===== src/rtl/udp_tx_arbiter_if.sv =====
// udp_tx_arbiter_if: requester, transmitter and status signals around the TX arbiter
interface udp_tx_arbiter_if;
    logic        req0;
    logic        req1;
    logic [11:0] len0;
    logic [11:0] len1;
    logic [3:0]  rd_da0;
    logic [3:0]  rd_da1;
    logic        grant0;
    logic        grant1;
    logic        rd_en0;
    logic        rd_en1;
    logic        done0;
    logic        done1;
    logic        tx_go;
    logic [11:0] data_len;
    logic        fifo_rq;
    logic [3:0]  fifo_da;
    logic        mii_tx_en;
    logic        busy;
    logic        err_timeout;

    modport master (
        input  req0, req1, len0, len1, rd_da0, rd_da1, fifo_rq, mii_tx_en,
        output grant0, grant1, rd_en0, rd_en1, done0, done1, tx_go, data_len,
               fifo_da, busy, err_timeout
    );

    modport slave (
        output req0, req1, len0, len1, rd_da0, rd_da1, fifo_rq, mii_tx_en,
        input  grant0, grant1, rd_en0, rd_en1, done0, done1, tx_go, data_len,
               fifo_da, busy, err_timeout
    );
endinterface


===== src/rtl/udp_tx_arbiter.sv =====
// udp_tx_arbiter: two-source round-robin scheduler for the ip_protocol transmitter,
// with start timeout and inter-frame gap enforcement.
module udp_tx_arbiter #(
    parameter int IFG_CYCLES    = 24,
    parameter int START_TIMEOUT = 64
) (
    input  logic               mii_tx_clk,
    input  logic               rst_n,
    udp_tx_arbiter_if.master   bus
);
    typedef enum logic [2:0] {IDLE, GO, WAIT_START, SEND, GAP} state_t;

    localparam logic [15:0] TO_LAST  = 16'(START_TIMEOUT - 1);
    localparam logic [15:0] IFG_LAST = 16'(IFG_CYCLES - 1);

    state_t      state;
    logic        last_grant;
    logic [15:0] cnt;
    logic [15:0] cnt_inc;
    logic        elig0;
    logic        elig1;
    logic        pick1;
    logic        in_send;

    assign elig0   = bus.req0 && (bus.len0 != 12'd0);
    assign elig1   = bus.req1 && (bus.len1 != 12'd0);
    // on contention source 1 wins only if source 0 was served last
    assign pick1   = elig1 && (!elig0 || !last_grant);
    assign cnt_inc = (cnt == 16'hFFFF) ? cnt : cnt + 16'd1;
    assign in_send = (state == SEND);

    assign bus.rd_en0  = in_send && bus.fifo_rq && bus.grant0;
    assign bus.rd_en1  = in_send && bus.fifo_rq && bus.grant1;
    assign bus.fifo_da = !in_send   ? 4'h0 :
                         bus.grant0 ? bus.rd_da0 :
                         bus.grant1 ? bus.rd_da1 : 4'h0;

    always_ff @(posedge mii_tx_clk or negedge rst_n) begin
        if (!rst_n) begin
            state           <= IDLE;
            last_grant      <= 1'b1;
            cnt             <= 16'd0;
            bus.grant0      <= 1'b0;
            bus.grant1      <= 1'b0;
            bus.done0       <= 1'b0;
            bus.done1       <= 1'b0;
            bus.tx_go       <= 1'b0;
            bus.data_len    <= 12'd0;
            bus.busy        <= 1'b0;
            bus.err_timeout <= 1'b0;
        end else begin
            bus.tx_go       <= 1'b0;
            bus.done0       <= 1'b0;
            bus.done1       <= 1'b0;
            bus.err_timeout <= 1'b0;
            case (state)
                IDLE: if (elig0 || elig1) begin
                    bus.grant0   <= !pick1;
                    bus.grant1   <= pick1;
                    bus.data_len <= pick1 ? bus.len1 : bus.len0;
                    last_grant   <= pick1;
                    bus.tx_go    <= 1'b1;
                    bus.busy     <= 1'b1;
                    state        <= GO;
                end
                GO: begin
                    cnt   <= 16'd0;
                    state <= WAIT_START;
                end
                WAIT_START: if (bus.mii_tx_en) begin
                    state <= SEND;
                end else if (cnt >= TO_LAST) begin
                    bus.err_timeout <= 1'b1;
                    bus.done0       <= bus.grant0;
                    bus.done1       <= bus.grant1;
                    bus.grant0      <= 1'b0;
                    bus.grant1      <= 1'b0;
                    cnt             <= 16'd0;
                    state           <= GAP;
                end else begin
                    cnt <= cnt_inc;
                end
                SEND: if (!bus.mii_tx_en) begin
                    bus.done0  <= bus.grant0;
                    bus.done1  <= bus.grant1;
                    bus.grant0 <= 1'b0;
                    bus.grant1 <= 1'b0;
                    cnt        <= 16'd0;
                    state      <= GAP;
                end
                GAP: if (cnt >= IFG_LAST) begin
                    bus.busy <= 1'b0;
                    state    <= IDLE;
                end else begin
                    cnt <= cnt_inc;
                end
                default: begin
                    bus.busy <= 1'b0;
                    state    <= IDLE;
                end
            endcase
        end
    end
endmodule


===== src/flat_wrapper.sv =====
// flat-port wrapper written by rule: the top's interface ports become plain ports
module udp_tx_arbiter_flat 
#(
    parameter int IFG_CYCLES    = 24,
    parameter int START_TIMEOUT = 64
)
  (mii_tx_clk, rst_n, bus_req0, bus_req1, bus_len0, bus_len1, bus_rd_da0, bus_rd_da1, bus_fifo_rq, bus_mii_tx_en, bus_grant0, bus_grant1, bus_rd_en0, bus_rd_en1, bus_done0, bus_done1, bus_tx_go, bus_data_len, bus_fifo_da, bus_busy, bus_err_timeout);
  udp_tx_arbiter_if bus_i ();
  input  logic mii_tx_clk;
  input  logic rst_n;
  input wire logic [$bits(bus_i.req0)-1:0] bus_req0;
  input wire logic [$bits(bus_i.req1)-1:0] bus_req1;
  input wire logic [$bits(bus_i.len0)-1:0] bus_len0;
  input wire logic [$bits(bus_i.len1)-1:0] bus_len1;
  input wire logic [$bits(bus_i.rd_da0)-1:0] bus_rd_da0;
  input wire logic [$bits(bus_i.rd_da1)-1:0] bus_rd_da1;
  input wire logic [$bits(bus_i.fifo_rq)-1:0] bus_fifo_rq;
  input wire logic [$bits(bus_i.mii_tx_en)-1:0] bus_mii_tx_en;
  output wire logic [$bits(bus_i.grant0)-1:0] bus_grant0;
  output wire logic [$bits(bus_i.grant1)-1:0] bus_grant1;
  output wire logic [$bits(bus_i.rd_en0)-1:0] bus_rd_en0;
  output wire logic [$bits(bus_i.rd_en1)-1:0] bus_rd_en1;
  output wire logic [$bits(bus_i.done0)-1:0] bus_done0;
  output wire logic [$bits(bus_i.done1)-1:0] bus_done1;
  output wire logic [$bits(bus_i.tx_go)-1:0] bus_tx_go;
  output wire logic [$bits(bus_i.data_len)-1:0] bus_data_len;
  output wire logic [$bits(bus_i.fifo_da)-1:0] bus_fifo_da;
  output wire logic [$bits(bus_i.busy)-1:0] bus_busy;
  output wire logic [$bits(bus_i.err_timeout)-1:0] bus_err_timeout;
  assign bus_i.req0 = bus_req0;
  assign bus_i.req1 = bus_req1;
  assign bus_i.len0 = bus_len0;
  assign bus_i.len1 = bus_len1;
  assign bus_i.rd_da0 = bus_rd_da0;
  assign bus_i.rd_da1 = bus_rd_da1;
  assign bus_i.fifo_rq = bus_fifo_rq;
  assign bus_i.mii_tx_en = bus_mii_tx_en;
  assign bus_grant0 = bus_i.grant0;
  assign bus_grant1 = bus_i.grant1;
  assign bus_rd_en0 = bus_i.rd_en0;
  assign bus_rd_en1 = bus_i.rd_en1;
  assign bus_done0 = bus_i.done0;
  assign bus_done1 = bus_i.done1;
  assign bus_tx_go = bus_i.tx_go;
  assign bus_data_len = bus_i.data_len;
  assign bus_fifo_da = bus_i.fifo_da;
  assign bus_busy = bus_i.busy;
  assign bus_err_timeout = bus_i.err_timeout;
  udp_tx_arbiter #(.IFG_CYCLES(IFG_CYCLES), .START_TIMEOUT(START_TIMEOUT)) u_core (.mii_tx_clk(mii_tx_clk), .rst_n(rst_n), .bus(bus_i));
endmodule

===== config.mk =====
export PLATFORM = ihp-sg13g2
export DESIGN_NAME = udp_tx_arbiter_flat
export DESIGN_NICKNAME = d
export VERILOG_FILES = /design/src/rtl/udp_tx_arbiter_if.sv /design/src/rtl/udp_tx_arbiter.sv /design/src/flat_wrapper.sv
export SDC_FILE = /design/constraint.sdc
export NUM_CORES = 1
export LEC_CHECK = 0
export ABC_AREA = 1
export BUFFER_PORTS_ARGS = -buffer_cell sg13g2_buf_4
export CAP_MARGIN = 25
export CORE_MARGIN = 17
export CORE_UTILIZATION = 45
export CTS_CLUSTER_DIAMETER = 80
export CTS_CLUSTER_SIZE = 7
export DETAILED_ROUTE_END_ITERATION = 6
export PLACE_DENSITY_LB_ADDON = 0.25
export REMOVE_ABC_BUFFERS = 1
export SLEW_MARGIN = 20
export SYNTH_ARGS = -nofsm -noshare
export SYNTH_HDL_FRONTEND = slang
export SYNTH_SLANG_ARGS = --single-unit

===== constraint.sdc =====
create_clock -name mii_tx_clk -period 3.7 [get_ports mii_tx_clk]
set_input_delay 0.37 -clock mii_tx_clk [delete_from_list [all_inputs] [get_ports mii_tx_clk]]
set_output_delay 0.37 -clock mii_tx_clk [all_outputs]
set_load 0.005 [all_outputs]

==> results of run 1 <==
## worst max-delay path: stages
cell and delay, ns:
buf_4 0.06, nor4_1 0.20, nand3_1 0.14, nand3_1 0.06, nand2_1 0.14, inv_1 0.19
buf_1 0.19, buf_1 0.18, o21ai_1 0.08, a21oi_1 0.08, a21o_1 0.08
## where the power goes
group          internal (uW)  switching, uW  total (uW)
sequential               732           49.2         781
clock                   89.8           87.3         177
combinational            204            218         422
total                   1030            354        1380
## routing by layer
layer | global-route usage [%] | up-vias
Metal5 | 0 | -
Metal4 | 0 | 0
Metal3 | 10.28 | 27
Metal2 | 18.23 | 804
Metal1 | - | 980
## cells in the mapped netlist
library cell	count
a21oi_1	13
buf_1	3
nor2_1	25
a22oi_1	4
and2_1	1
dfrbpq_1	39
inv_1	39
nand2b_1	5
nand3b_1	1
o21ai_1	22
buf_2	1
nand2_1	50
nor4_2	1
inv_2	1
nor3_1	6
nand2_2	2
xnor2_1	3
nand3_1	6
nor3_2	3
a21o_1	7
nor4_1	4
nand4_1	7
## per-stage QoR
| stage | power (uW) | hold WS, ns | worst slack, ns |
|---|---|---|---|
| 2_1_floorplan | 994.8 | 0.2641 | 2.244 |
| 3_3_place_gp | 1211 | 0.2763 | 1.893 |
| 3_5_place_dp | 1217 | 0.2809 | 1.833 |
| 4_1_cts | 1394 | 0.2928 | 2.066 |
| 5_1_grt | 1468 | 0.3136 | 1.886 |
| 6_report | 1380 | 0.2896 | 2.035 |
## worst max-delay path by stage
stage,slack [ns],from,to
global route,1.89,bus_len0[2],u_core.bus.data_len[10]
finish,2.03,bus_len0[2],u_core.bus.data_len[10]
detailed placement,1.83,bus_len0[2],u_core.bus.data_len[10]
CTS,2.07,bus_len0[2],u_core.bus.data_len[10]
global placement,1.89,bus_len0[2],u_core.bus.data_len[10]
floorplan,2.24,bus_len1[9],u_core.bus.data_len[10]
## flip-flops by register name (all words and copies together) (netlist names)
register / flops
u_core.cnt: 16
u_core.bus.data_len: 12
u_core.state: 3
u_core.bus.busy: 1
u_core.bus.done0: 1
u_core.bus.done1: 1
u_core.bus.err_timeout: 1
u_core.bus.grant0: 1
u_core.bus.grant1: 1
u_core.bus.tx_go: 1
u_core.last_grant: 1
## layout make-up
type	count	area (um^2)
Timing Repair Buffer	73	979.8
Multi-Input combinational cell	160	1426
Clock buffer	9	130.6
Inverter	40	219.5
Clock inverter	1	5.443
Sequential cell	39	1911
Fill cell	406	3048
## cells by family after synthesis
logic type / count (synthesis) / synth area share (%)
buf+inv: 44 / 6.981
xor+xnor: 3 / 1.214
compound gates: 46 / 12.54
flops: 39 / 53.26
simple gates: 111 / 26.00
==> impl_metrics.toml, run 1 <==
[route]
post_drt_wl_per_cell_um = 21.93
metal3_length_mm = 3.098
firstDrtPassIters = 4
drc = 0
wl_metal2_mm = 3.817
highest_layer = "Metal4"
ant_nets = 0
finalWirelength_mm = 7.060
vias = 1811
drtIter0Drc = 120
metal4_length_um = 143
viasPerCell = 5.624

[clocking]
htreeDepth = 3
tritoncts = "done"
cts_setup_buffers = 0
hold_buffers = 0
clk_pin_slew_ns = 0.04
cts_sinks = 39
cts_buffers = 9
clock_latency_ns = 0.22
cts_resized = 0
cts.path.max_buffers = 2
root_buffer = "buf_4"

[worst_setup_path]
critical_path_peak_fanout = 8
ff2ff_setup_slack_ns = 2.16
cp.arrival_ns = 1.77
r2r_start = "u_core.cnt[14]"
r2r_cells = 9
critPathKind = "input pin to flop"
crit_path_end_kind = "flop"
worstReg2RegEnd = "u_core.cnt[9]"
worstSetupStartpointType = "input pin"
required_ns = 3.80

[die]
core_um2 = 7720
taps = 0
die_y_um = 123.3
dieArea_um2 = 15200
boundaryPins = 63
rows = 23
die_x_um = 123.3
initial_utilization_pct = 46.46

[final_layout]
final_common_cell = "buf_4"
nets = 361
mostFrequentLayoutCells = "buf_4, nand2_1, inv_1, dfrbpq_1, nor2_1"
instances_no_fill = 322
layout-drive-gt1-share_pct = 24.22
area_growth_syn_to_layout_pct = 30.25
fin_area_um2 = 4672
finish.utilization_pct = 60.52
antenna_cells = 0

[sta]
finalSetupViolCount = 0
finalSetupTns_ns = 0
drv_slew = 0
slew-limit-headroom_pct = 89.81
worstMarginPinSlew_ns = 0.2556
min_period_ns = 1.665
hold_viol_final = 0
grt_setup_unrepaired = "false"
finalCritPeriodShare_pct = 45.00
timing.fmax_ghz = 0.6006
drv_fanout = 0
finClkSkew_ns = 0.002747

[placement]
post-dp-hpwl_mm = 5.851
placedCellCount = 312
place.port_buffers = 62
gp_congestion = 0.5790
place_area_um2 = 4536

[pwr]
p_leak_uw = 0.2215
irDropWorstVdd_mv = 2.072
power.density_nw_per_um2 = 295.3

[global_routing]
grt_max_degree = 9
grt_pass1_vias = 1898
grt_pass1_wl_mm = 11.76
grt_overflow_total = 0
gr-usage-all-layers_pct = 6.865
antenna_found_initial = 0

[logic_synthesis]
yosysTopAreaCell = "dfrbpq_1"
syn_area_per_cell_um2 = 14.76
ys_ff_latch = 39
ys_warn_count = 1
syn_inst = 243
synth_cell_types = 22
synth_top_area_share_pct = 53.26
synth.area.top_cells = "dfrbpq_1, nand2_1, inv_1, o21ai_1, nor2_1"
syn_area_um2 = 3587
synth_seq_area_share_pct = 53.26

[hold_path]
min_path_type = "flop to flop"
holdPathStages = 2
worstHoldStart = "u_core.cnt[10]"
hold-path-endpoint = "u_core.cnt[10]"

[flow_run]
cap_violations = 0

[outcome]
status = "completed"
Power figures use the tool's default switching activity.
==> run 2, diff against run 1 <==
==> constraint.sdc (replaced) <==
create_clock -name mii_tx_clk -period 1.44 [get_ports mii_tx_clk]
set_input_delay 0.144 -clock mii_tx_clk [delete_from_list [all_inputs] [get_ports mii_tx_clk]]
set_output_delay 0.144 -clock mii_tx_clk [all_outputs]
set_load 0.005 [all_outputs]
==> run 2 against run 1 <==
Design area is 2.2% higher. Hold slack worse by 0.17 ns. Clock skew hardly changed. Clock power grew to 2.6 times the previous value. Sequential power grew to 2.6 times the previous value. Setup slack worse by 1.9 ns. Global-route usage is 0.28 points lower. Critical path depth stayed put. Die area stayed put. Highest routed layer is now Metal5.
==> impl_metrics.toml, run 2 (synthesis results as in run 1) <==
[sta]
slew-limit-headroom_pct = 92.35
drv_fanout = 0
hold_viol_final = 0
min_period_ns = 1.316
timing.fmax_ghz = 0.7599
finClkSkew_ns = 0.002394
finalCritPeriodShare_pct = 91.39
finalSetupViolCount = 0
grt_setup_unrepaired = "false"
worstMarginPinSlew_ns = 0.1918
drv_slew = 0
finalSetupTns_ns = 0

[route]
vias = 1842
drc = 0
finalWirelength_mm = 6.996
viasPerCell = 5.515
ant_nets = 0
post_drt_wl_per_cell_um = 20.95
drtIter0Drc = 96
firstDrtPassIters = 4

[final_layout]
antenna_cells = 0
multi_input_area_um2 = 1433
area_growth_syn_to_layout_pct = 33.13
layout-drive-gt1-share_pct = 25.45
nFillCells = 404
nets = 373
mostFrequentLayoutCells = "buf_4, nand2_1, inv_1, dfrbpq_1, nor2_1"
largest_reg_flops = 16
regMostFlops = "u_core.cnt"
largestRegisters = "u_core.cnt x16, u_core.bus.data_len x12, u_core.state x3"
finish.utilization_pct = 61.86
final-seq-area_um2 = 1914
final_common_cell = "buf_4"

[die]
core_um2 = 7720
die_y_um = 123.3
dieArea_um2 = 15200
initial_utilization_pct = 46.46
rows = 23
taps = 0
die_x_um = 123.3
boundaryPins = 63

[clocking]
htreeDepth = 3
clock_latency_ns = 0.22
cts.path.max_buffers = 2
cts_buffers = 9
root_buffer = "buf_4"
hold_buffers = 0
clk_pin_slew_ns = 0.04
cts_sinks = 39
tritoncts = "done"

[global_routing]
grt_pass1_wl_mm = 11.38
grt_pass1_vias = 1932
grt_max_degree = 9
grt_overflow_total = 0
antenna_found_initial = 0
gr-usage-all-layers_pct = 6.580

[worst_setup_path]
required_ns = 1.55
critPathKind = "flop to flop"
max_stage_delay_ns = 0.21
critical_path_peak_fanout = 6
critical_path.cell_chain = "nand2_2, nor3_2, nand3_1, nor3_2, nand4_1, nor3_2, nand3_1, buf_2, nand2_1, nand2_1, nand2_1"
critPathSlowestCell = "dfrbpq_2"
worstSetupStartpointType = "flop"
cp.arrival_ns = 1.43
crit_path_end_kind = "flop"

[pwr]
p_sw_uw = 926.6
p_leak_uw = 0.2162
seqPwrFrac_pct = 55.9
swShare_pct = 25.75
p_comb_share_pct = 31.4
internal_power_uw = 2671
clock_power_share_pct = 12.7
power.density_nw_per_um2 = 753.4
irDropWorstVdd_mv = 5.724

[hold_path]
min_path_type = "input pin to async pin"

[placement]
post-dp-hpwl_mm = 5.829
gp_congestion = 0.5806
place.port_buffers = 62

[flow_run]
cap_violations = 0

[outcome]
status = "completed"
[run 2: cell count changes in the layout (fill, tap and decap cells not counted)]
cell	previous run	this run
buf_1	11	20
buf_2	0	3
dfrbpq_1	39	37
dfrbpq_2	0	2
nand2_1	50	48
nand2_2	2	4
[run 2: area by class of cell]
cell class / count / area share (%)
Clock inverter: 1 / 0.1140
Inverter: 40 / 4.597
Multi-Input combinational cell: 160 / 30.02
Clock buffer: 9 / 2.736
Timing Repair Buffer: 85 / 22.45
Sequential cell: 39 / 40.08
[run 2: power groups by stage]
stage	Clock (uW)	Combinational [uW]	Sequential, uW
3_5_place_dp	0	1140	2030
2_1_floorplan	0	559	2000
6_report	457	1130	2010
5_1_grt	507	1270	2040
3_3_place_gp	0	1130	2020
4_1_cts	475	1140	2010
[run 2: metal layers]
| metal | wire (um) | global-route usage (%) |
|---|---|---|
| Metal3 | 3225 | 10.63 |
| Metal2 | 3678 | 16.44 |
| Metal4 | 76 | 0 |
| Metal5 | 15 | 0 |
[run 2: worst max-delay path: cells and delay by family (launching register included)]
kind	cells	cell delay, ns
and+or+nand+nor	10	0.87
DFF	1	0.21
buffers and inverters	1	0.12
[run 2: final timing paths]
check | cells past startpoint | to | slack [ns] | start
min in group mii_tx_clk | 3 | u_core.bus.data_len[1] | 0.13 | bus_len1[1]
worst min register to register | 2 | u_core.cnt[15] | 0.29 | u_core.cnt[15]
max in group asynchronous | 3 | u_core.state[0] | 0.85 | rst_n
worst max-delay path | 11 | u_core.cnt[5] | 0.12 | u_core.cnt[0]
worst min-delay path | 1 | u_core.bus.data_len[3] | 0.12 | rst_n
worst max register to register | 11 | u_core.cnt[5] | 0.12 | u_core.cnt[0]
[run 2: timing repair]
item | 4_1_cts | 5_1_grt
setup buffers | 0 | 2
resized for setup | 0 | 5
endpoints found under the setup margin | 0 | 6
[run 2: through the flow]
stage / cell area (um^2) / setup WS [ns] / power [uW] / hold WS (ns) / cells
2_1_floorplan: 3556 / 0.2078 / 2556 / 0.2410 / 239
3_3_place_gp: 4612 / 0.1198 / 3149 / 0.2796 / 322
3_5_place_dp: 4612 / 0.05872 / 3165 / 0.2793 / 322
4_1_cts: 4748 / 0.04470 / 3627 / 0.1061 / 332
5_1_grt: 4776 / 0.003388 / 3816 / 0.09703 / 334
6_report: 4776 / 0.1240 / 3598 / 0.1212 / 334
